### src/rtl/dec_scan_pkg.sv
// Shared types and helpers for the decoder scan sequencer.
// The channel-skip feature is enabled by defining DEC_SCAN_SKIP_EN.
package dec_scan_pkg;

  localparam int N_CH  = 4;
  localparam int SEL_W = 2;

  typedef enum logic [1:0] {
    IDLE,
    DWELL,
    BLANK
  } state_t;

  typedef struct packed {
    logic [SEL_W-1:0] ch;    // next channel to visit
    logic             wrap;  // no unmasked channel above cur: next visit starts a new frame
  } next_ch_t;

  // Next unmasked channel after cur. When nothing above cur is unmasked,
  // the result is the lowest unmasked channel and wrap is set.
  function automatic next_ch_t next_ch(input logic [SEL_W-1:0] cur,
                                       input logic [N_CH-1:0]  mask);
    next_ch_t r;
    r.ch   = '0;
    r.wrap = 1'b1;
    for (int i = N_CH - 1; i >= 0; i--) begin
      if (i > int'(cur) && !mask[i]) begin
        r.ch   = SEL_W'(i);
        r.wrap = 1'b0;
      end
    end
    if (r.wrap) begin
      for (int i = N_CH - 1; i >= 0; i--) begin
        if (!mask[i]) r.ch = SEL_W'(i);
      end
    end
    return r;
  endfunction

endpackage

### src/rtl/decoder_scan_sequencer_if.sv
// Control/status bundle of the decoder scan sequencer.
// skip_mask exists only when DEC_SCAN_SKIP_EN is defined.
interface decoder_scan_sequencer_if #(
  parameter int DWELL_W = 8
);
  logic               start;
  logic               stop;
  logic [DWELL_W-1:0] dwell;
`ifdef DEC_SCAN_SKIP_EN
  logic [3:0]         skip_mask;
`endif
  logic [1:0]         sel;
  logic               sel_en;
  logic               busy;
  logic               frame_done;

`ifdef DEC_SCAN_SKIP_EN
  modport master (output start, stop, dwell, skip_mask,
                  input  sel, sel_en, busy, frame_done);
  modport slave  (input  start, stop, dwell, skip_mask,
                  output sel, sel_en, busy, frame_done);
`else
  modport master (output start, stop, dwell,
                  input  sel, sel_en, busy, frame_done);
  modport slave  (input  start, stop, dwell,
                  output sel, sel_en, busy, frame_done);
`endif
endinterface

### src/rtl/dec_scan_timer.sv
// Loadable down-counter shared by the dwell and blank phases.
// Counts down to zero and holds there until the next load.
module dec_scan_timer #(
  parameter int W = 8
) (
  input  logic         clk,
  input  logic         rst_n,
  input  logic         load,
  input  logic [W-1:0] load_val,
  output logic         zero
);

  logic [W-1:0] cnt;

  // Load has priority; otherwise decrement until zero is reached.
  // NOTE: sequential state uses non-blocking assignments so every flop samples pre-edge values.
  always_ff @(posedge clk or negedge rst_n) begin
    if (!rst_n)          cnt <= '0;
    else if (load)       cnt <= load_val;
    else if (cnt != '0)  cnt <= cnt - W'(1);
  end

  assign zero = (cnt == '0);

endmodule

### src/rtl/decoder_scan_sequencer.sv
// Timed channel scanner for a 2x4 enable decoder: visits channels in order,
// holds each for a programmable dwell, blanks BLANK_CYC cycles between them,
// and pulses frame_done at the end of every frame.
// Define DEC_SCAN_SKIP_EN to add a per-frame channel skip mask.
module decoder_scan_sequencer
  import dec_scan_pkg::*;
#(
  parameter int DWELL_W   = 8,
  parameter int BLANK_CYC = 2
) (
  input logic                        clk,
  input logic                        rst_n,
  decoder_scan_sequencer_if.slave    bus
);

  localparam logic [DWELL_W-1:0] BLANK_LOAD =
    (BLANK_CYC > 0) ? DWELL_W'(BLANK_CYC - 1) : '0;

  state_t             state_q, state_nxt;
  logic [SEL_W-1:0]   sel_q, sel_nxt;
  logic [N_CH-1:0]    mask_q, mask_nxt;
  logic               stop_pend_q, stop_pend_nxt;
  logic               fd_nxt;
  logic               sel_en_q, busy_q, fd_q;

  logic               t_load, t_zero;
  logic [DWELL_W-1:0] t_val, dwell_load;
  logic [N_CH-1:0]    live_mask;
  logic               live_empty;
  logic               leave;
  next_ch_t           nc, first;

`ifdef DEC_SCAN_SKIP_EN
  assign live_mask = bus.skip_mask;
`else
  assign live_mask = '0;
`endif

  assign live_empty = &live_mask;
  assign dwell_load = (bus.dwell == '0) ? '0 : bus.dwell - DWELL_W'(1);
  assign nc         = next_ch(sel_q, mask_q);
  assign first      = next_ch(SEL_W'(N_CH - 1), live_mask);

  dec_scan_timer #(.W(DWELL_W)) u_timer (
    .clk      (clk),
    .rst_n    (rst_n),
    .load     (t_load),
    .load_val (t_val),
    .zero     (t_zero)
  );

  // Next-state, channel advance and frame bookkeeping.
  // NOTE: every signal written here gets a default first so no latch is inferred.
  always_comb begin
    state_nxt     = state_q;
    sel_nxt       = sel_q;
    mask_nxt      = mask_q;
    stop_pend_nxt = stop_pend_q | ((state_q != IDLE) & bus.stop);
    fd_nxt        = 1'b0;
    t_load        = 1'b0;
    t_val         = dwell_load;
    leave         = 1'b0;

    case (state_q)
      IDLE: begin
        if (bus.start && !bus.stop && !live_empty) begin
          state_nxt     = DWELL;
          sel_nxt       = first.ch;
          mask_nxt      = live_mask;
          t_load        = 1'b1;
          stop_pend_nxt = 1'b0;
        end
      end
      DWELL: begin
        if (t_zero) begin
          fd_nxt = nc.wrap;
          if (nc.wrap && stop_pend_q) begin
            state_nxt     = IDLE;
            stop_pend_nxt = 1'b0;
          end else if (BLANK_CYC > 0) begin
            state_nxt = BLANK;
            t_load    = 1'b1;
            t_val     = BLANK_LOAD;
          end else begin
            leave = 1'b1;
          end
        end
      end
      BLANK: begin
        if (t_zero) leave = 1'b1;
      end
      default: state_nxt = IDLE;
    endcase

    // Enter the next channel; a wrap starts a new frame with a fresh mask.
    if (leave) begin
      if (!nc.wrap) begin
        state_nxt = DWELL;
        sel_nxt   = nc.ch;
        t_load    = 1'b1;
      end else if (live_empty) begin
        state_nxt     = IDLE;
        stop_pend_nxt = 1'b0;
      end else begin
        state_nxt = DWELL;
        sel_nxt   = first.ch;
        mask_nxt  = live_mask;
        t_load    = 1'b1;
      end
    end
  end

  // State, channel and registered outputs.
  always_ff @(posedge clk or negedge rst_n) begin
    if (!rst_n) begin
      state_q     <= IDLE;
      sel_q       <= '0;
      mask_q      <= '0;
      stop_pend_q <= 1'b0;
      sel_en_q    <= 1'b0;
      busy_q      <= 1'b0;
      fd_q        <= 1'b0;
    end else begin
      state_q     <= state_nxt;
      sel_q       <= sel_nxt;
      mask_q      <= mask_nxt;
      stop_pend_q <= stop_pend_nxt;
      sel_en_q    <= (state_nxt == DWELL);
      busy_q      <= (state_nxt != IDLE);
      fd_q        <= fd_nxt;
    end
  end

  assign bus.sel        = sel_q;
  assign bus.sel_en     = sel_en_q;
  assign bus.busy       = busy_q;
  assign bus.frame_done = fd_q;

endmodule
### src/flat_wrapper.sv
// flat-port wrapper written by rule: the top's interface ports become plain ports
module decoder_scan_sequencer_flat import dec_scan_pkg::*;
#(
  parameter int DWELL_W   = 8,
  parameter int BLANK_CYC = 2
)
  (clk, rst_n, bus_start, bus_stop, bus_dwell, bus_sel, bus_sel_en, bus_busy, bus_frame_done);
  decoder_scan_sequencer_if #(.DWELL_W(DWELL_W)) bus_i ();
  input logic clk;
  input logic rst_n;
  input wire logic [$bits(bus_i.start)-1:0] bus_start;
  input wire logic [$bits(bus_i.stop)-1:0] bus_stop;
  input wire logic [$bits(bus_i.dwell)-1:0] bus_dwell;
  output wire logic [$bits(bus_i.sel)-1:0] bus_sel;
  output wire logic [$bits(bus_i.sel_en)-1:0] bus_sel_en;
  output wire logic [$bits(bus_i.busy)-1:0] bus_busy;
  output wire logic [$bits(bus_i.frame_done)-1:0] bus_frame_done;
  assign bus_i.start = bus_start;
  assign bus_i.stop = bus_stop;
  assign bus_i.dwell = bus_dwell;
  assign bus_sel = bus_i.sel;
  assign bus_sel_en = bus_i.sel_en;
  assign bus_busy = bus_i.busy;
  assign bus_frame_done = bus_i.frame_done;
  decoder_scan_sequencer #(.DWELL_W(DWELL_W), .BLANK_CYC(BLANK_CYC)) u_core (.clk(clk), .rst_n(rst_n), .bus(bus_i));
endmodule
### config.mk
export PLATFORM = asap7
export DESIGN_NAME = decoder_scan_sequencer_flat
export DESIGN_NICKNAME = d
export VERILOG_FILES = /design/src/rtl/dec_scan_pkg.sv /design/src/rtl/decoder_scan_sequencer_if.sv /design/src/rtl/dec_scan_timer.sv /design/src/rtl/decoder_scan_sequencer.sv /design/src/flat_wrapper.sv
export SDC_FILE = /design/constraint.sdc
export NUM_CORES = 1
export LEC_CHECK = 0
export ABC_AREA = 1
export BUFFER_PORTS_ARGS = -buffer_cell BUFx2_ASAP7_75t_R
export CORE_MARGIN = 1.2
export CORE_UTILIZATION = 54
export CORNER = BC
export CTS_BUF_LIST = BUFx4_ASAP7_75t_R
export DETAILED_ROUTE_END_ITERATION = 8
export GPL_ROUTABILITY_DRIVEN = 0
export HOLD_SLACK_MARGIN = 10.0
export PLACE_DENSITY_LB_ADDON = 0.08
export RECOVER_POWER = 50
export SYNTH_ARGS = -nofsm -noshare
export SYNTH_HDL_FRONTEND = slang
export SYNTH_SLANG_ARGS = --single-unit
export TNS_END_PERCENT = 5
### constraint.sdc
# times in ps, capacitances in fF
create_clock -name clk -period 200 [get_ports clk]
set_input_delay 60 -clock clk [delete_from_list [all_inputs] [get_ports clk]]
set_output_delay 60 -clock clk [all_outputs]
set_load 1 [all_outputs]
# [Word-level counts from Yosys, hierarchy flattened]
# Cells that the tools add are included.
[totals] inputBits=12 mem_count=0 register_bits=20 latchBits=0 romBits=0 ramBits=0 output_inout_bits=5
[classes] n_eq_ne=3 order_cmp=3 div=0 add_sub_neg=2 multipliers=0 mux=35 n_reduce_logical=19 shifts=0 bitwise_logic=2
[ops] operator="8-bit 2-to-1 mux" count=6
[ops] operator="8-bit zero test" count=2
[ops] operator="2-bit 2-to-1 mux" count=8
[ops] operator="4-bit 2-to-1 mux" count=4
[ops] operator="8-bit by 1-bit subtractor with 8-bit output, second input constant" count=2
[ops] operator="1-bit 2-to-1 mux" count=11
[ops] operator="2-bit nonzero test" count=5
[ops] operator="3-bit 2-to-1 mux" count=3
[ops] operator="8-bit nonzero test" count=1
[ops] operator="2-bit case mux with 3 select lines" count=1
[ops] operator="1-bit logical AND" count=5
[ops] operator="2-bit by 1-bit == test with 1-bit output, second input constant" count=2
[ops] operator="2-bit greater-than comparator, first input constant" count=2
[ops] operator="1-bit zero test" count=4
[ops] operator="1-bit case mux with 2 select lines" count=2
[ops] operator="2-bit == test, second input constant" count=1
[ops] operator="1-bit by 2-bit greater-than comparator with 1-bit output, first input constant" count=1
[ops] operator="2-bit zero test" count=1
[ops] operator="2-bit AND reduction" count=1
[ops] operator="1-bit bitwise AND" count=1
[ops] operator="1-bit bitwise OR" count=1

# [Logic depth before layout (Yosys ltp)]
# Gate-level depths: netlist (run 1).
[depth] ltp_word=11 mapped_depth=8 depth_no_buf=8

# [Hierarchy]
# A second synthesis (run 1) with hierarchy kept.
[hier_totals] hier_cells=142 area_unflattened_um2=18.531
[modules_own_cells] mod="decoder_scan_sequencer" seq_area_each_um2=3.791 cells_per_inst=84 instances=1 area_each_um2=10.439
[modules_own_cells] mod="dec_scan_timer" seq_area_each_um2=3.033 cells_per_inst=58 instances=1 area_each_um2=8.092

# [Worst setup path after synthesis (run 1)]
# Ideal clock, no wire load.
[synth_timing] path_kind="flip-flop to flip-flop" startpoint="register u_core.u_timer.cnt[0]" endpoint="register u_core.u_timer.cnt[2]" setup_time_ps=15.5 arrival_ps=189.2 path_buffers=1 path_slack_ps=-4.7 stages_incl_launch_ff=9 required_time_ps=184.5 path_cell_list="DFFASRHQNx1 > NAND2x2 > NOR2x2 > NAND2x1 > NOR2x1 > AOI21x1 > BUFx3 > NAND2x1 > OAI22x1"
[synth_via] elab_chain_cells=5
[synth_lines] element="from (decl)" line="dec_scan_timer.sv:13" rtl="logic [W-1:0] cnt;"
[synth_lines] element="from (signal assigned)" line="dec_scan_timer.sv:19" rtl="else if (load) cnt <= load_val;"
[synth_lines] element="from (signal assigned)" line="dec_scan_timer.sv:20" rtl="else if (cnt != '0) cnt <= cnt - W'(1);"
[synth_lines] element="branches (longest 5 deep; another with 8-bit by 1-bit subtractor with 8-bit output)"
# Parallel ways; which one is timed is not known. The select of a mux whose other input is x is not followed.
# A chain may end at the register's enable or synchronous reset.

# [Final worst setup path (run 1)]
[layout_timing] startpoint="register u_core.sel_q[1] (netlist: u_core.bus.sel[1])" endpoint="output bus_sel[1]"
[layout_lines] element="from (decl)" line="decoder_scan_sequencer.sv:20" rtl="logic [SEL_W-1:0] sel_q, sel_nxt;"
[layout_lines] element="from (signal assigned)" line="decoder_scan_sequencer.sv:125" rtl="sel_q <= sel_nxt;"
[layout_lines] element="to (decl)" line="flat_wrapper.sv:14" rtl="output wire logic [$bits(bus_i.sel)-1:0] bus_sel;"
# No word-level cell between the ends.

==> impl_results.html, run 1 <==
<table>
<tr><th>Metric</th><th>Value</th></tr>
<tr><th colspan="2">Clocking</th></tr>
<tr><td>Number of CTS-inserted buffers</td><td>3</td></tr>
<tr><td>Htree depth</td><td>1</td></tr>
<tr><td>Clock slew seen by the registers of the worst setup and hold paths</td><td>16 ps</td></tr>
<tr><td>Post-cts hold buffer count</td><td>0</td></tr>
<tr><td>Root buffer selected by CTS</td><td>BUFx4_ASAP7_75t_R</td></tr>
<tr><td>Maximum clock path buffer count</td><td>2</td></tr>
<tr><td>Worst-Skew Late Latency</td><td>about 39 ps</td></tr>
<tr><td>Clock Sink Count</td><td>18</td></tr>
<tr><td>CTS tree</td><td>done</td></tr>
<tr><th colspan="2">Pwr</th></tr>
<tr><td>Sequential Power Share</td><td>0.340</td></tr>
<tr><td>Peak ir drop on the vdd network</td><td>roughly 16000 uV</td></tr>
<tr><td>Net switching power</td><td>between 300 and 400 uW</td></tr>
<tr><td>Proportion of power drawn by combinational gates</td><td>0.549</td></tr>
<tr><td>Pwr Density</td><td>between 30000 and 40000 mW/mm2</td></tr>
<tr><td>Cell internal pwr</td><td>437 uW</td></tr>
<tr><td>Part of the total power dissipated in the clock network</td><td>0.112</td></tr>
<tr><td>Standby leakage power</td><td>12.8 nW</td></tr>
<tr><td>Switching part of the total power</td><td>0.409</td></tr>
<tr><th colspan="2">Logic synthesis</th></tr>
<tr><td>Number of register bits inferred by synthesis</td><td>18</td></tr>
<tr><td>Number of standard cells after synthesis</td><td>between 100 and 150</td></tr>
<tr><td>Cell area after synthesis</td><td>~19 um2</td></tr>
<tr><td>Post-Syn Area per Cell</td><td>0.140 um2</td></tr>
<tr><td>Prevailing post-synth register cell</td><td>DFFASRHQNx1_ASAP7_75t_R</td></tr>
<tr><td>Share of flip-flops with an asynchronous set or reset</td><td>1.00</td></tr>
<tr><td>Sequential area share after synthesis</td><td>0.368</td></tr>
<tr><td>Yosys warning total</td><td>1</td></tr>
<tr><td>Number of distinct library cells after synthesis</td><td>24</td></tr>
<tr><th colspan="2">Floorplanning</th></tr>
<tr><td>Core footprint</td><td>between 30 and 40 um2</td></tr>
<tr><td>Total I/O pin count</td><td>17</td></tr>
<tr><td>Y dimension of the die</td><td>8.26 um</td></tr>
<tr><td>Site row count</td><td>21</td></tr>
<tr><td>Starting Density</td><td>0.566</td></tr>
<tr><td>Die Span X</td><td>~8.3 um</td></tr>
<tr><td>DIE AREA</td><td>roughly 68 um2</td></tr>
<tr><th colspan="2">Timing</th></tr>
<tr><td>Share of the cycle needed by the critical path after routing</td><td>0.961</td></tr>
<tr><td>Highest clock rate</td><td>5.20 GHz</td></tr>
<tr><td>Min cycle time layout</td><td>slightly below 200 ps</td></tr>
<tr><td>Sum of negative setup slack</td><td>0 ps</td></tr>
<tr><td>Hold Vio Cnt, Final</td><td>0</td></tr>
<tr><td>Tightest slew margin relative to the limit</td><td>0.816</td></tr>
<tr><td>Fin. max-slew vios</td><td>0</td></tr>
<tr><td>Final setup fails</td><td>0</td></tr>
<tr><td>Skew final</td><td>roughly 1.8 ps</td></tr>
<tr><td>Setup slack after layout</td><td>7.79 ps</td></tr>
<tr><td>Setup repair after global routing missed its margin</td><td>false</td></tr>
<tr><td>Transition at the pin with the smallest max-transition slack</td><td>around 59 ps</td></tr>
<tr><th colspan="2">Finish</th></tr>
<tr><td>Number of antenna repair diodes</td><td>0</td></tr>
<tr><td>Finished layout cell area</td><td>between 20 and 25 um2</td></tr>
<tr><td>Synthesis-to-layout area growth</td><td>26.3%</td></tr>
<tr><td>Fraction of layout instances using a drive strength above 1</td><td>0.308</td></tr>
<tr><td>Fin nets</td><td>a little under 200</td></tr>
<tr><th colspan="2">Global route</th></tr>
<tr><td>All-Layer GR Usage</td><td>0.0602</td></tr>
<tr><td>Total global routing overflow</td><td>0</td></tr>
<tr><td>Vias in the first global route</td><td>approximately 1200</td></tr>
<tr><td>First-pass GRT wire length</td><td>between 500 and 600 um</td></tr>
<tr><td>Maximum number of pins on one net before global-route repair</td><td>19</td></tr>
<tr><th colspan="2">Detailed routing</th></tr>
<tr><td>Drt drc</td><td>0</td></tr>
<tr><td>Iteration-0 DRC count of the detailed router</td><td>25</td></tr>
<tr><td>Average detailed-routed wire length per instance</td><td>about 1.4 um</td></tr>
<tr><td>Number of nets with antenna violations after routing</td><td>0</td></tr>
<tr><td>M2 routed wirelength after detailed routing</td><td>about 110 um</td></tr>
<tr><td>Total detailed-routing wirelength</td><td>around 310 um</td></tr>
<tr><td>Routed vias</td><td>~1200</td></tr>
<tr><td>Detailed-route vias per instance</td><td>around 5.6</td></tr>
<tr><td>Count of TritonRoute iterations in the first routing pass</td><td>2</td></tr>
<tr><td>Detail Route M4 WL</td><td>roughly 21 um</td></tr>
<tr><td>Detail Route M3 WL</td><td>between 150 and 200 um</td></tr>
<tr><th colspan="2">Worst setup path</th></tr>
<tr><td>Buffering stage count on the worst path with inverters included</td><td>3</td></tr>
<tr><td>Crit path cell chain</td><td>BUFx3 -&gt; INVx1 -&gt; BUFx2</td></tr>
<tr><td>Setup crit start kind</td><td>flop</td></tr>
<tr><td>Worst EP required</td><td>between 100 and 150 ps</td></tr>
<tr><td>Type of the worst setup path</td><td>reg2out</td></tr>
<tr><td>Type of destination of the critical path</td><td>primary output</td></tr>
<tr><td>Worst-path fanout max</td><td>4</td></tr>
<tr><td>WP data arrival</td><td>about 130 ps</td></tr>
<tr><td>Max stage delay on crit path</td><td>between 50 and 60 ps</td></tr>
<tr><td>Slowest cell on the critical path</td><td>DFFASRHQNx1_ASAP7_75t_R</td></tr>
<tr><td>Top delay family on crit path</td><td>flip-flops</td></tr>
<tr><th colspan="2">Placement</th></tr>
<tr><td>Worst setup slack after placement</td><td>around 3.6 ps</td></tr>
<tr><td>Half-perimeter wire length of the detailed placement result</td><td>approximately 270 um</td></tr>
<tr><td>Placed instance area</td><td>22.7 um2</td></tr>
<tr><td>Number of port buffers</td><td>16</td></tr>
<tr><th colspan="2">Worst hold path</th></tr>
<tr><td>Class of the tightest hold or removal check</td><td>in2async</td></tr>
<tr><th colspan="2">Job</th></tr>
<tr><td>Count of max-cap constraint violations</td><td>0</td></tr>
<tr><th colspan="2">Run status</th></tr>
<tr><td>Status</td><td>completed</td></tr>
</table>
==> stage by stage <==
| stage | util | cells | total power, mW | hold slack [ps] |
|---|---|---|---|---|
| after detailed placement | 0.694 | 217 | 0.642 | 45.0 |
| final | 0.715 | 224 | 0.740 | 25.9 |
| after CTS | 0.705 | 221 | 0.723 | 27.5 |
| after global placement | 0.694 | 217 | 0.633 | 43.9 |
| after floorplan | - | 149 | 0.573 | 42.0 |
| after global routing | 0.715 | 224 | 0.765 | 27.6 |
==> final timing paths <==
check                           slack (ps)                           endpoint  cells past startpoint                           from
worst max register to register           9  u_core.u_timer.cnt[3]$_DFFE_PN0P_                      6  u_core.bus.sel[1]$_DFFE_PN0P_
worst min register to register          46         u_core.mask_q[1]$_DFF_PN0_                      1     u_core.mask_q[1]$_DFF_PN0_
max in group asynchronous              161  u_core.u_timer.cnt[4]$_DFFE_PN0P_                      1                          rst_n
worst min-delay path                    26    u_core.bus.frame_done$_DFF_PN0_                      1                          rst_n
worst max-delay path                     8                         bus_sel[1]                      3  u_core.bus.sel[1]$_DFFE_PN0P_
min in group clk                        46         u_core.mask_q[1]$_DFF_PN0_                      1     u_core.mask_q[1]$_DFF_PN0_
==> per-layer routing <==
| layer | GRT usage | share of wire | up-vias |
|---|---|---|---|
| M7 | 0 | 0 | - |
| M6 | 0 | 0 | 0 |
| M5 | 0.0234 | 0.038 | 0 |
| M4 | 0.0189 | 0.067 | 15 |
| M3 | 0.131 | 0.54 | 50 |
| M2 | 0.119 | 0.35 | 684 |
| M1 | - | - | 500 |
==> registers in the layout, indices dropped and copies added (netlist names) <==
name	cells
u_core.state_q	2
u_core.stop_pend_q	1
u_core.bus.frame_done	1
u_core.bus.busy	1
u_core.u_timer.cnt	8
u_core.mask_q	3
u_core.bus.sel	2
==> worst reg2reg max path, stage by stage (launching register included) <==
cell	delay [ps]
DFFASRHQNx1_ASAP7_75t_R	54
AND3x1_ASAP7_75t_R	33
NOR2x1_ASAP7_75t_R	19
NAND2x1_ASAP7_75t_R	22
AOI211x1_ASAP7_75t_R	16
BUFx3_ASAP7_75t_R	23
AOI21x1_ASAP7_75t_R	12
==> synth_stat cells, drive strengths merged (4+ instances only) <==
cell type	count	area [um2]
INV	23	1.11
NAND2	21	1.90
DFFASRHQN	18	6.82
NAND3	12	2.06
NOR2	12	1.11
AOI21	8	0.933
AO21	5	0.437
AND3	4	0.350
NOR3	4	0.642
OAI21	4	0.467
XNOR2	4	0.642
XOR2	4	0.642
==> timing repair <==
action                     4_1_cts  5_1_grt
setup buffers                    0        3
setup endpoints to repair        0        4
resized for setup                0        1
==> placed cells by master (no fill, tap or decap) <==
| master | synthesis | layout |
|---|---|---|
| AND2x2_ASAP7_75t_R | 2 | 2 |
| AND3x1_ASAP7_75t_R | 4 | 4 |
| AO21x1_ASAP7_75t_R | 5 | 5 |
| AO22x1_ASAP7_75t_R | 1 | 1 |
| AOI211x1_ASAP7_75t_R | 1 | 1 |
| AOI21x1_ASAP7_75t_R | 8 | 8 |
| BUFx2_ASAP7_75t_R | 0 | 16 |
| BUFx3_ASAP7_75t_R | 2 | 13 |
| BUFx4_ASAP7_75t_R | 0 | 3 |
| BUFx6f_ASAP7_75t_R | 0 | 2 |
| DFFASRHQNx1_ASAP7_75t_R | 18 | 18 |
| INVx1_ASAP7_75t_R | 20 | 20 |
| INVx2_ASAP7_75t_R | 2 | 3 |
| INVx6_ASAP7_75t_R | 1 | 1 |
| NAND2x1_ASAP7_75t_R | 20 | 18 |
| NAND2x2_ASAP7_75t_R | 1 | 3 |
| NAND3x1_ASAP7_75t_R | 11 | 11 |
| NAND3x2_ASAP7_75t_R | 1 | 1 |
| NOR2x1_ASAP7_75t_R | 11 | 11 |
| NOR2x2_ASAP7_75t_R | 1 | 1 |
| NOR3x1_ASAP7_75t_R | 4 | 4 |
| OA21x2_ASAP7_75t_R | 3 | 3 |
| OAI21x1_ASAP7_75t_R | 4 | 4 |
| OAI22x1_ASAP7_75t_R | 3 | 3 |
| TIEHIx1_ASAP7_75t_R | 1 | 18 |
| XNOR2x2_ASAP7_75t_R | 4 | 4 |
| XOR2x2_ASAP7_75t_R | 4 | 4 |
==> power groups by stage <==
| stage | sequential, mW | combinational [mW] | clock, mW |
|---|---|---|---|
| 3_3_place_gp | 0.255 | 0.379 | 0 |
| 5_1_grt | 0.254 | 0.424 | 0.0873 |
| 3_5_place_dp | 0.257 | 0.385 | 0 |
| 4_1_cts | 0.254 | 0.386 | 0.0830 |
| 2_1_floorplan | 0.254 | 0.319 | 0 |
| 6_report | 0.251 | 0.406 | 0.0827 |
==> cells by family (layout without fill, tap and decap cells) <==
kind of cell / count (synthesis) / in the layout / share of synthesized area
XOR/XNOR: 8 / 8 / 0.0692
AND/OR/NAND/NOR: 55 / 55 / 0.336
other: 1 / 18 / 0.00236
AO/OA/AOI/OAI: 25 / 25 / 0.156
flip-flops: 18 / 18 / 0.368
buffers and inverters: 25 / 58 / 0.0692
==> cell type report <==
class | count | area [um2]
clock buffers | 3 | 0.306
clock inverters | 1 | 0.0583
fillers | 184 | 9.35
inverters | 23 | 1.11
multi-input cells | 88 | 10.5
flip-flops and latches | 18 | 6.82
well taps | 42 | 1.22
tie cells | 18 | 0.787
repair buffers | 31 | 2.60
Power figures use the tool's default switching activity.
==> run 2: changes to the inputs <==
Settings changed: CORE_UTILIZATION 54 to 55.
Clock period 200 ps to 180 ps, I/O delays scaled along.
==> run 2 against run 1 <==
The flow now finishes with violations (negative setup slack). Global-route usage grew 1.3 points. Clock skew rose by 0.48 ps. Final cell count is 5.8% higher. First-iteration DRC count down 28%. Critical path type is now reg2reg. Critical endpoint is now u_core.u_timer.cnt[3]$_DFFE_PN0P_. Largest cell class unchanged.
==> impl_results.html, run 2 (synthesized netlist as in run 1, its figures left out) <==
<table>
<tr><th>Metric</th><th>Value</th></tr>
<tr><th colspan="2">Pwr</th></tr>
<tr><td>Part of the total power dissipated in the clock network</td><td>0.097 (was 0.112)</td></tr>
<tr><td>Net switching power</td><td>360 uW (was 302 uW)</td></tr>
<tr><td>Total power</td><td>888 uW (was 740 uW)</td></tr>
<tr><td>Standby leakage power</td><td>15.2 nW (was 12.8 nW)</td></tr>
<tr><td>Sequential Power Share</td><td>0.309 (was 0.340)</td></tr>
<tr><td>Proportion of power drawn by combinational gates</td><td>0.594 (was 0.549)</td></tr>
<tr><td>Peak ir drop on the vdd network</td><td>18700 uV (was 15700 uV)</td></tr>
<tr><td>Pwr Density</td><td>35300 mW/mm2 (was 31600 mW/mm2)</td></tr>
<tr><td>Switching part of the total power</td><td>0.405 (was 0.409)</td></tr>
<tr><td>Cell internal pwr</td><td>528 uW (was 437 uW)</td></tr>
<tr><th colspan="2">Worst setup path</th></tr>
<tr><td>Worst-path fanout max</td><td>7 (was 4)</td></tr>
<tr><td>Type of destination of the critical path</td><td>flop (was primary output)</td></tr>
<tr><td>Setup crit start kind</td><td>flop (unchanged)</td></tr>
<tr><td>WP data arrival</td><td>206 ps (was 132 ps)</td></tr>
<tr><td>Crit path cell chain</td><td>NAND2x2 -&gt; NOR2x2 -&gt; NAND2x2 -&gt; NOR2x2 -&gt; AOI21x1 -&gt; BUFx6f -&gt; NAND3x1 -&gt; AOI21x1 (was BUFx3 -&gt; INVx1 -&gt; BUFx2)</td></tr>
<tr><td>Slowest cell on the critical path</td><td>DFFASRHQNx1_ASAP7_75t_R (unchanged)</td></tr>
<tr><td>Worst EP required</td><td>206 ps (was 140 ps)</td></tr>
<tr><td>Max stage delay on crit path</td><td>51 ps (was 54 ps)</td></tr>
<tr><td>Type of the worst setup path</td><td>reg2reg (was reg2out)</td></tr>
<tr><th colspan="2">Placement</th></tr>
<tr><td>Half-perimeter wire length of the detailed placement result</td><td>293 um (was 268 um)</td></tr>
<tr><td>Number of port buffers</td><td>16 (unchanged)</td></tr>
<tr><td>Worst setup slack after placement</td><td>-15.9 ps (was 3.60 ps)</td></tr>
<tr><td>Placed instance area</td><td>23.9 um2 (was 22.7 um2)</td></tr>
<tr><td>Number of placed cells counting well taps</td><td>229 (was 217)</td></tr>
<tr><th colspan="2">Timing</th></tr>
<tr><td>Setup slack after layout</td><td>-0.246 ps (was 7.79 ps)</td></tr>
<tr><td>Highest clock rate</td><td>between 5 and 6 GHz</td></tr>
<tr><td>Share of the cycle needed by the critical path after routing</td><td>1.00</td></tr>
<tr><td>Skew final</td><td>2.23 ps (was 1.75 ps)</td></tr>
<tr><td>Sum of negative setup slack</td><td>-0.246 ps (was 0 ps)</td></tr>
<tr><td>Hold Vio Cnt, Final</td><td>0 (unchanged)</td></tr>
<tr><td>Transition at the pin with the smallest max-transition slack</td><td>59.7 ps (was 58.8 ps)</td></tr>
<tr><td>Setup repair after global routing missed its margin</td><td>true (was false)</td></tr>
<tr><td>Tightest slew margin relative to the limit</td><td>0.813 (was 0.816)</td></tr>
<tr><td>Final setup fails</td><td>1 (was 0)</td></tr>
<tr><td>Fin. max-slew vios</td><td>0 (unchanged)</td></tr>
<tr><td>Min cycle time layout</td><td>approximately 180 ps</td></tr>
<tr><td>Final Hold Slack</td><td>21.3 ps (was 25.9 ps)</td></tr>
<tr><th colspan="2">Global route</th></tr>
<tr><td>First-pass GRT wire length</td><td>610 um (was 520 um)</td></tr>
<tr><td>Total global routing overflow</td><td>0 (unchanged)</td></tr>
<tr><td>Vias in the first global route</td><td>1342 (was 1242)</td></tr>
<tr><td>All-Layer GR Usage</td><td>0.0730 (was 0.0602)</td></tr>
<tr><td>Maximum number of pins on one net before global-route repair</td><td>19 (unchanged)</td></tr>
<tr><th colspan="2">Detailed routing</th></tr>
<tr><td>Average detailed-routed wire length per instance</td><td>1.53 um (was 1.40 um)</td></tr>
<tr><td>Number of nets with antenna violations after routing</td><td>0 (unchanged)</td></tr>
<tr><td>Iteration-0 DRC count of the detailed router</td><td>18 (was 25)</td></tr>
<tr><td>Drt drc</td><td>0 (unchanged)</td></tr>
<tr><td>M2 routed wirelength after detailed routing</td><td>119 um (was 109 um)</td></tr>
<tr><td>Routed vias</td><td>1351 (was 1249)</td></tr>
<tr><td>Detail Route M4 WL</td><td>33 um (was 21 um)</td></tr>
<tr><td>Detailed-route vias per instance</td><td>5.70 (was 5.58)</td></tr>
<tr><td>Count of TritonRoute iterations in the first routing pass</td><td>2 (unchanged)</td></tr>
<tr><td>Detail Route M3 WL</td><td>193 um (was 170 um)</td></tr>
<tr><td>Total detailed-routing wirelength</td><td>363 um (was 313 um)</td></tr>
<tr><th colspan="2">Finish</th></tr>
<tr><td>Most frequent standard cell in the layout excluding fill and tap cells</td><td>BUFx3_ASAP7_75t_R (was INVx1_ASAP7_75t_R)</td></tr>
<tr><td>Leading registers by flop count</td><td>u_core.u_timer.cnt x8, u_core.mask_q x3 (unchanged)</td></tr>
<tr><td>Finished layout cell area</td><td>25.2 um2 (was 23.4 um2)</td></tr>
<tr><td>Number of inserted filler cells in the final layout</td><td>142 (was 184)</td></tr>
<tr><td>Number of flip-flops in the largest register</td><td>8 (unchanged)</td></tr>
<tr><td>Fin nets</td><td>211 (was 195)</td></tr>
<tr><td>Highest-count cells in the layout ignoring fill and taps</td><td>BUFx3_ASAP7_75t_R (26), INVx1_ASAP7_75t_R (20), DFFASRHQNx1_ASAP7_75t_R (18), TIEHIx1_ASAP7_75t_R (18), BUFx2_ASAP7_75t_R (16) (was INVx1_ASAP7_75t_R (20), NAND2x1_ASAP7_75t_R (18), DFFASRHQNx1_ASAP7_75t_R (18), TIEHIx1_ASAP7_75t_R (18), BUFx2_ASAP7_75t_R (16))</td></tr>
<tr><td>Number of cells in the finished layout apart from fillers</td><td>237 (was 224)</td></tr>
<tr><td>Fraction of layout instances using a drive strength above 1</td><td>0.391 (was 0.308)</td></tr>
<tr><td>Synthesis-to-layout area growth</td><td>35.8% (was 26.3%)</td></tr>
<tr><td>Register containing the most flip-flops in the final layout</td><td>u_core.u_timer.cnt (unchanged)</td></tr>
<tr><td>Number of antenna repair diodes</td><td>0 (unchanged)</td></tr>
<tr><td>Post-layout util</td><td>0.815 (was 0.715)</td></tr>
<tr><th colspan="2">Clocking</th></tr>
<tr><td>Root buffer selected by CTS</td><td>BUFx4_ASAP7_75t_R (unchanged)</td></tr>
<tr><td>Htree depth</td><td>1 (unchanged)</td></tr>
<tr><td>Maximum clock path buffer count</td><td>2 (unchanged)</td></tr>
<tr><td>CTS tree</td><td>done (unchanged)</td></tr>
<tr><td>Post-cts hold buffer count</td><td>0 (unchanged)</td></tr>
<tr><td>Clock Sink Count</td><td>18 (unchanged)</td></tr>
<tr><td>Clock slew seen by the registers of the worst setup and hold paths</td><td>15 ps (was 16 ps)</td></tr>
<tr><td>Worst-Skew Late Latency</td><td>38 ps (was 39 ps)</td></tr>
<tr><td>Number of CTS-inserted buffers</td><td>3 (unchanged)</td></tr>
<tr><th colspan="2">Run status</th></tr>
<tr><td>Violated checks</td><td>negative setup slack</td></tr>
<tr><td>Status</td><td>finished, violations left (was completed)</td></tr>
<tr><th colspan="2">Floorplanning</th></tr>
<tr><td>Total I/O pin count</td><td>17 (unchanged)</td></tr>
<tr><td>DIE AREA</td><td>67.3 um2 (was 68.2 um2)</td></tr>
<tr><td>Starting Density</td><td>0.600 (was 0.566)</td></tr>
<tr><td>Site row count</td><td>20 (was 21)</td></tr>
<tr><td>Die Span X</td><td>8.21 um (was 8.26 um)</td></tr>
<tr><td>Core footprint</td><td>30.9 um2 (was 32.8 um2)</td></tr>
<tr><td>Y dimension of the die</td><td>8.21 um (was 8.26 um)</td></tr>
<tr><th colspan="2">Worst hold path</th></tr>
<tr><td>Class of the tightest hold or removal check</td><td>in2async (unchanged)</td></tr>
<tr><th colspan="2">Job</th></tr>
<tr><td>Count of max-cap constraint violations</td><td>0 (unchanged)</td></tr>
</table>
## run 2: changes by cell type in the layout (fill, tap and decap cells not counted), sizes merged
cell / previous run / this run
INV: 24 / 23
BUF: 34 / 50
## run 2: timing repair
| action | in CTS | in global routing |
|---|---|---|
| resized for setup | 9 | 2 |
| setup endpoints to repair | 10 | 14 |
| setup buffers | 4 | 1 |
| pin swaps | 7 | 9 |
## run 2: layout make-up
type	count	area [um2]	share of cell area
multi-input combinational	88	10.8	0.430
sequential	18	6.82	0.271
timing repair buffer	47	4.17	0.166
tap	40	1.17	0.0463
inverter	23	1.11	0.0440
tie	18	0.787	0.0313
clock buffer	3	0.306	0.0122
## run 2: layer usage
layer,part of all wire,track usage,up-vias
M2,0.33,0.149,729
M6,0,0,0
M7,0,0,-
M5,0.041,0.0303,0
M1,-,-,531
M3,0.53,0.160,75
M4,0.091,0.0152,16
## run 2: worst paths after layout
path | from | endpoint | slack [ps] | cells after the start
min | rst_n | u_core.mask_q[1]$_DFF_PN0_ | 21 | 1
max | u_core.u_timer.cnt[0]$_DFFE_PN0P_ | u_core.u_timer.cnt[3]$_DFFE_PN0P_ | -0.2 | 8
min in group clk | bus_stop | u_core.stop_pend_q$_DFF_PN0_ | 41 | 4
min reg2reg | u_core.stop_pend_q$_DFF_PN0_ | u_core.stop_pend_q$_DFF_PN0_ | 52 | 2
max in group asynchronous | rst_n | u_core.state_q[0]$_DFF_PN0_ | 145 | 1
max reg2reg | u_core.u_timer.cnt[0]$_DFFE_PN0P_ | u_core.u_timer.cnt[3]$_DFFE_PN0P_ | -0.2 | 8
## run 2: worst max-delay path, delay by kind of cell, from the launching register on
family	cells	cell delay, ps
flops	1	51
buf+inv	1	20
simple gates	5	67
compound gates	2	25
## run 2: power by group through the flow
stage               Combinational, mW  Sequential [mW]  Clock, mW
global placement                0.487            0.275          0
floorplan                       0.354            0.283          0
global route                    0.553            0.277     0.0907
detailed placement              0.500            0.277          0
finish                          0.527            0.274     0.0863
CTS                             0.528            0.274     0.0865
==> run 3: changes to the inputs <==
Settings changed: BUFFER_PORTS_ARGS -buffer_cell BUFx2_ASAP7_75t_R to -buffer_cell BUFx4_ASAP7_75t_R.
==> run 3 against run 2 <==
The flow still finishes with violations (negative setup slack). Sequential share of layout area shrank 1.0 points. Count of clock-buffer cells in the layout is the same. Die area is the same. Final area grew 3.9%. Largest power group unchanged. Sequential power is essentially flat. Via count grew 2.3%. Largest cell class unchanged.
==> impl_results.html, run 3 (synthesized netlist as in run 1, its figures left out) <==
<table>
<tr><th>Metric</th><th>Value</th></tr>
<tr><th colspan="2">Finish</th></tr>
<tr><td>Number of flip-flops in the largest register</td><td>8 (unchanged)</td></tr>
<tr><td>Fin nets</td><td>216 (was 211)</td></tr>
<tr><td>Most frequent standard cell in the layout excluding fill and tap cells</td><td>BUFx3_ASAP7_75t_R (unchanged)</td></tr>
<tr><td>Number of cells in the finished layout apart from fillers</td><td>243 (was 237)</td></tr>
<tr><td>Fraction of layout instances using a drive strength above 1</td><td>0.399 (was 0.391)</td></tr>
<tr><td>Number of antenna repair diodes</td><td>0 (unchanged)</td></tr>
<tr><td>Synthesis-to-layout area growth</td><td>41.1% (was 35.8%)</td></tr>
<tr><td>Highest-count cells in the layout ignoring fill and taps</td><td>BUFx3_ASAP7_75t_R (29), INVx1_ASAP7_75t_R (20), DFFASRHQNx1_ASAP7_75t_R (18), TIEHIx1_ASAP7_75t_R (18) (was BUFx3_ASAP7_75t_R (26), INVx1_ASAP7_75t_R (20), DFFASRHQNx1_ASAP7_75t_R (18), TIEHIx1_ASAP7_75t_R (18), BUFx2_ASAP7_75t_R (16))</td></tr>
<tr><td>Leading registers by flop count</td><td>u_core.u_timer.cnt x8, u_core.mask_q x3 (unchanged)</td></tr>
<tr><td>Register containing the most flip-flops in the final layout</td><td>u_core.u_timer.cnt (unchanged)</td></tr>
<tr><th colspan="2">Clocking</th></tr>
<tr><td>Htree depth</td><td>1 (unchanged)</td></tr>
<tr><td>Post-cts hold buffer count</td><td>0 (unchanged)</td></tr>
<tr><td>Maximum clock path buffer count</td><td>2 (unchanged)</td></tr>
<tr><td>Clock slew seen by the registers of the worst setup and hold paths</td><td>16 ps (was 15 ps)</td></tr>
<tr><td>Clock Sink Count</td><td>18 (unchanged)</td></tr>
<tr><td>Worst-Skew Late Latency</td><td>38 ps (about the same)</td></tr>
<tr><td>CTS tree</td><td>done (unchanged)</td></tr>
<tr><td>Number of CTS-inserted buffers</td><td>3 (unchanged)</td></tr>
<tr><td>Root buffer selected by CTS</td><td>BUFx4_ASAP7_75t_R (unchanged)</td></tr>
<tr><th colspan="2">Detailed routing</th></tr>
<tr><td>Total detailed-routing wirelength</td><td>358 um (was 363 um)</td></tr>
<tr><td>Routed vias</td><td>1382 (was 1351)</td></tr>
<tr><td>Detailed-route vias per instance</td><td>5.69 (was 5.70)</td></tr>
<tr><td>Number of nets with antenna violations after routing</td><td>0 (unchanged)</td></tr>
<tr><td>Count of TritonRoute iterations in the first routing pass</td><td>2 (unchanged)</td></tr>
<tr><td>Iteration-0 DRC count of the detailed router</td><td>27 (was 18)</td></tr>
<tr><td>Drt drc</td><td>0 (unchanged)</td></tr>
<tr><td>Average detailed-routed wire length per instance</td><td>1.47 um (was 1.53 um)</td></tr>
<tr><th colspan="2">Run status</th></tr>
<tr><td>Violated checks</td><td>negative setup slack (unchanged)</td></tr>
<tr><td>Status</td><td>finished, violations left (unchanged)</td></tr>
<tr><th colspan="2">Pwr</th></tr>
<tr><td>Standby leakage power</td><td>16.5 nW (was 15.2 nW)</td></tr>
<tr><td>Peak ir drop on the vdd network</td><td>19600 uV (was 18700 uV)</td></tr>
<tr><td>Pwr Density</td><td>34800 mW/mm2 (was 35300 mW/mm2)</td></tr>
<tr><th colspan="2">Floorplanning</th></tr>
<tr><td>Starting Density</td><td>0.600 (unchanged)</td></tr>
<tr><td>Site row count</td><td>20 (unchanged)</td></tr>
<tr><td>Total I/O pin count</td><td>17 (unchanged)</td></tr>
<tr><td>Y dimension of the die</td><td>8.21 um (unchanged)</td></tr>
<tr><td>Die Span X</td><td>8.21 um (unchanged)</td></tr>
<tr><td>Core footprint</td><td>30.9 um2 (unchanged)</td></tr>
<tr><td>DIE AREA</td><td>67.3 um2 (unchanged)</td></tr>
<tr><th colspan="2">Global route</th></tr>
<tr><td>All-Layer GR Usage</td><td>0.0688 (was 0.0730)</td></tr>
<tr><td>Maximum number of pins on one net before global-route repair</td><td>19 (unchanged)</td></tr>
<tr><td>First-pass GRT wire length</td><td>593 um (was 610 um)</td></tr>
<tr><td>Vias in the first global route</td><td>1366 (was 1342)</td></tr>
<tr><td>Total global routing overflow</td><td>0 (unchanged)</td></tr>
<tr><th colspan="2">Worst setup path</th></tr>
<tr><td>Worst EP required</td><td>205 ps (was 206 ps)</td></tr>
<tr><td>Critical Path Start</td><td>u_core.bus.sel[1]$_DFFE_PN0P_ (was u_core.u_timer.cnt[0]$_DFFE_PN0P_)</td></tr>
<tr><td>Terminus of the critical flop-to-flop path</td><td>u_core.u_timer.cnt[1]$_DFFE_PN0P_ (was u_core.u_timer.cnt[3]$_DFFE_PN0P_)</td></tr>
<tr><td>Type of the worst setup path</td><td>reg2reg (unchanged)</td></tr>
<tr><td>Type of destination of the critical path</td><td>flop (unchanged)</td></tr>
<tr><td>R2r setup slk</td><td>-2 ps (was -0.2 ps)</td></tr>
<tr><td>Cell repeated most along the worst path</td><td>NAND2x1_ASAP7_75t_R</td></tr>
<tr><td>WP data arrival</td><td>207 ps (was 206 ps)</td></tr>
<tr><td>Worst-path fanout max</td><td>6 (was 7)</td></tr>
<tr><td>Setup crit start kind</td><td>flop (unchanged)</td></tr>
<tr><td>Slowest cell on the critical path</td><td>DFFASRHQNx1_ASAP7_75t_R (unchanged)</td></tr>
<tr><td>Capture point of the critical path</td><td>u_core.u_timer.cnt[1]$_DFFE_PN0P_ (was u_core.u_timer.cnt[3]$_DFFE_PN0P_)</td></tr>
<tr><td>Crit path cell chain</td><td>NAND2x1 -&gt; NAND2x1 -&gt; NOR2x1 -&gt; NAND2x1 -&gt; AOI211x1 -&gt; BUFx6f -&gt; AOI21x1 (was NAND2x2 -&gt; NOR2x2 -&gt; NAND2x2 -&gt; NOR2x2 -&gt; AOI21x1 -&gt; BUFx6f -&gt; NAND3x1 -&gt; AOI21x1)</td></tr>
<tr><td>Worst R2R Start</td><td>u_core.bus.sel[1]$_DFFE_PN0P_ (was u_core.u_timer.cnt[0]$_DFFE_PN0P_)</td></tr>
<tr><td>Worst R2R Path Depth</td><td>7 (was 8)</td></tr>
<tr><td>Max stage delay on crit path</td><td>56 ps (was 51 ps)</td></tr>
<tr><td>Logic depth of the worst path, buffers included</td><td>7 (was 8)</td></tr>
<tr><td>Top delay family on crit path</td><td>simple AND/OR/NAND/NOR gates (unchanged)</td></tr>
<tr><td>Buffering stage count on the worst path with inverters included</td><td>1 (unchanged)</td></tr>
<tr><th colspan="2">Worst hold path</th></tr>
<tr><td>Class of the tightest hold or removal check</td><td>in2async (unchanged)</td></tr>
<tr><th colspan="2">Placement</th></tr>
<tr><td>Worst setup slack after placement</td><td>-13.4 ps (was -15.9 ps)</td></tr>
<tr><td>Half-perimeter wire length of the detailed placement result</td><td>284 um (was 293 um)</td></tr>
<tr><td>Number of placed cells counting well taps</td><td>231 (was 229)</td></tr>
<tr><td>Number of port buffers</td><td>16 (unchanged)</td></tr>
<tr><th colspan="2">Timing</th></tr>
<tr><td>Setup repair after global routing missed its margin</td><td>true (unchanged)</td></tr>
<tr><td>Hold Vio Cnt, Final</td><td>0 (unchanged)</td></tr>
<tr><td>Tightest slew margin relative to the limit</td><td>0.810 (was 0.813)</td></tr>
<tr><td>Fin. max-slew vios</td><td>0 (unchanged)</td></tr>
<tr><td>Final Hold Slack</td><td>20.9 ps (was 21.3 ps)</td></tr>
<tr><td>Transition at the pin with the smallest max-transition slack</td><td>60.8 ps (was 59.7 ps)</td></tr>
<tr><td>Share of the cycle needed by the critical path after routing</td><td>1.01 (was 1.00)</td></tr>
<tr><td>Skew final</td><td>1.80 ps (was 2.23 ps)</td></tr>
<tr><td>Highest clock rate</td><td>5.49 GHz (was 5.55 GHz)</td></tr>
<tr><td>Setup slack after layout</td><td>-2.30 ps (was -0.246 ps)</td></tr>
<tr><td>Final setup fails</td><td>6 (was 1)</td></tr>
<tr><td>Min cycle time layout</td><td>182 ps (was 180 ps)</td></tr>
<tr><td>Sum of negative setup slack</td><td>-9.07 ps (was -0.246 ps)</td></tr>
<tr><th colspan="2">Job</th></tr>
<tr><td>Count of max-cap constraint violations</td><td>0 (unchanged)</td></tr>
</table>
## run 3: per-stage QoR
step                      cell area (um2)  power (mW)  utilization
after floorplan                      19.4       0.637            -
after global placement               24.7       0.769        0.798
after detailed placement             24.7       0.779        0.798
after CTS                            25.7       0.890        0.832
after global routing                 26.2       0.941        0.847
final                                26.2       0.911        0.847
## run 3: how the worst min path moves through the flow
stage                                     startpoint                         end  slack [ps]  depth (start not counted)
after floorplan                                rst_n   u_core.bus.busy$_DFF_PN0_          37                          0
after global placement    u_core.mask_q[1]$_DFF_PN0_  u_core.mask_q[1]$_DFF_PN0_          44                          1
after detailed placement  u_core.mask_q[1]$_DFF_PN0_  u_core.mask_q[1]$_DFF_PN0_          45                          1
after CTS                                      rst_n  u_core.mask_q[1]$_DFF_PN0_          19                          1
after global routing                           rst_n  u_core.mask_q[1]$_DFF_PN0_          22                          1
final                                          rst_n  u_core.mask_q[1]$_DFF_PN0_          21                          1
## run 3: repair_timing
| action | in CTS | in global routing |
|---|---|---|
| setup buffers | 4 | 4 |
| gates resized for setup | 6 | 3 |
| pin swaps | 5 | 8 |
| endpoints found under the setup margin | 8 | 17 |
## run 3: worst reg2reg max path, stage delays in order, from the launching register on
cell	delay, ps
DFFASRHQNx1_ASAP7_75t_R	56
NAND2x1_ASAP7_75t_R	14
NAND2x1_ASAP7_75t_R	14
NOR2x1_ASAP7_75t_R	14
NAND2x1_ASAP7_75t_R	21
AOI211x1_ASAP7_75t_R	19
BUFx6f_ASAP7_75t_R	20
AOI21x1_ASAP7_75t_R	11
## run 3: routing by layer
metal / wire (um) / part of all wire / vias up / track usage
M7: 0 / 0 / - / 0
M6: 0 / 0 / 0 / 0
M5: 8 / 0.022 / 0 / 0.0158
M4: 29 / 0.081 / 13 / 0.0183
M3: 205 / 0.57 / 69 / 0.162
M2: 115 / 0.32 / 758 / 0.135
M1: - / - / 542 / -
## run 3: layout make-up
| type | instances | area, um2 |
|---|---|---|
| multi-input cells | 88 | 10.7 |
| fillers | 129 | 4.74 |
| flip-flops and latches | 18 | 6.82 |
| tie cells | 18 | 0.787 |
| well taps | 40 | 1.17 |
| repair buffers | 52 | 5.18 |
| clock buffers | 3 | 0.306 |
| inverters | 23 | 1.11 |
| clock inverters | 1 | 0.0583 |
## run 3: power by group
part           internal, mW  switching [mW]
registers             0.220          0.0566
logic                 0.288           0.255
clock network        0.0419          0.0489
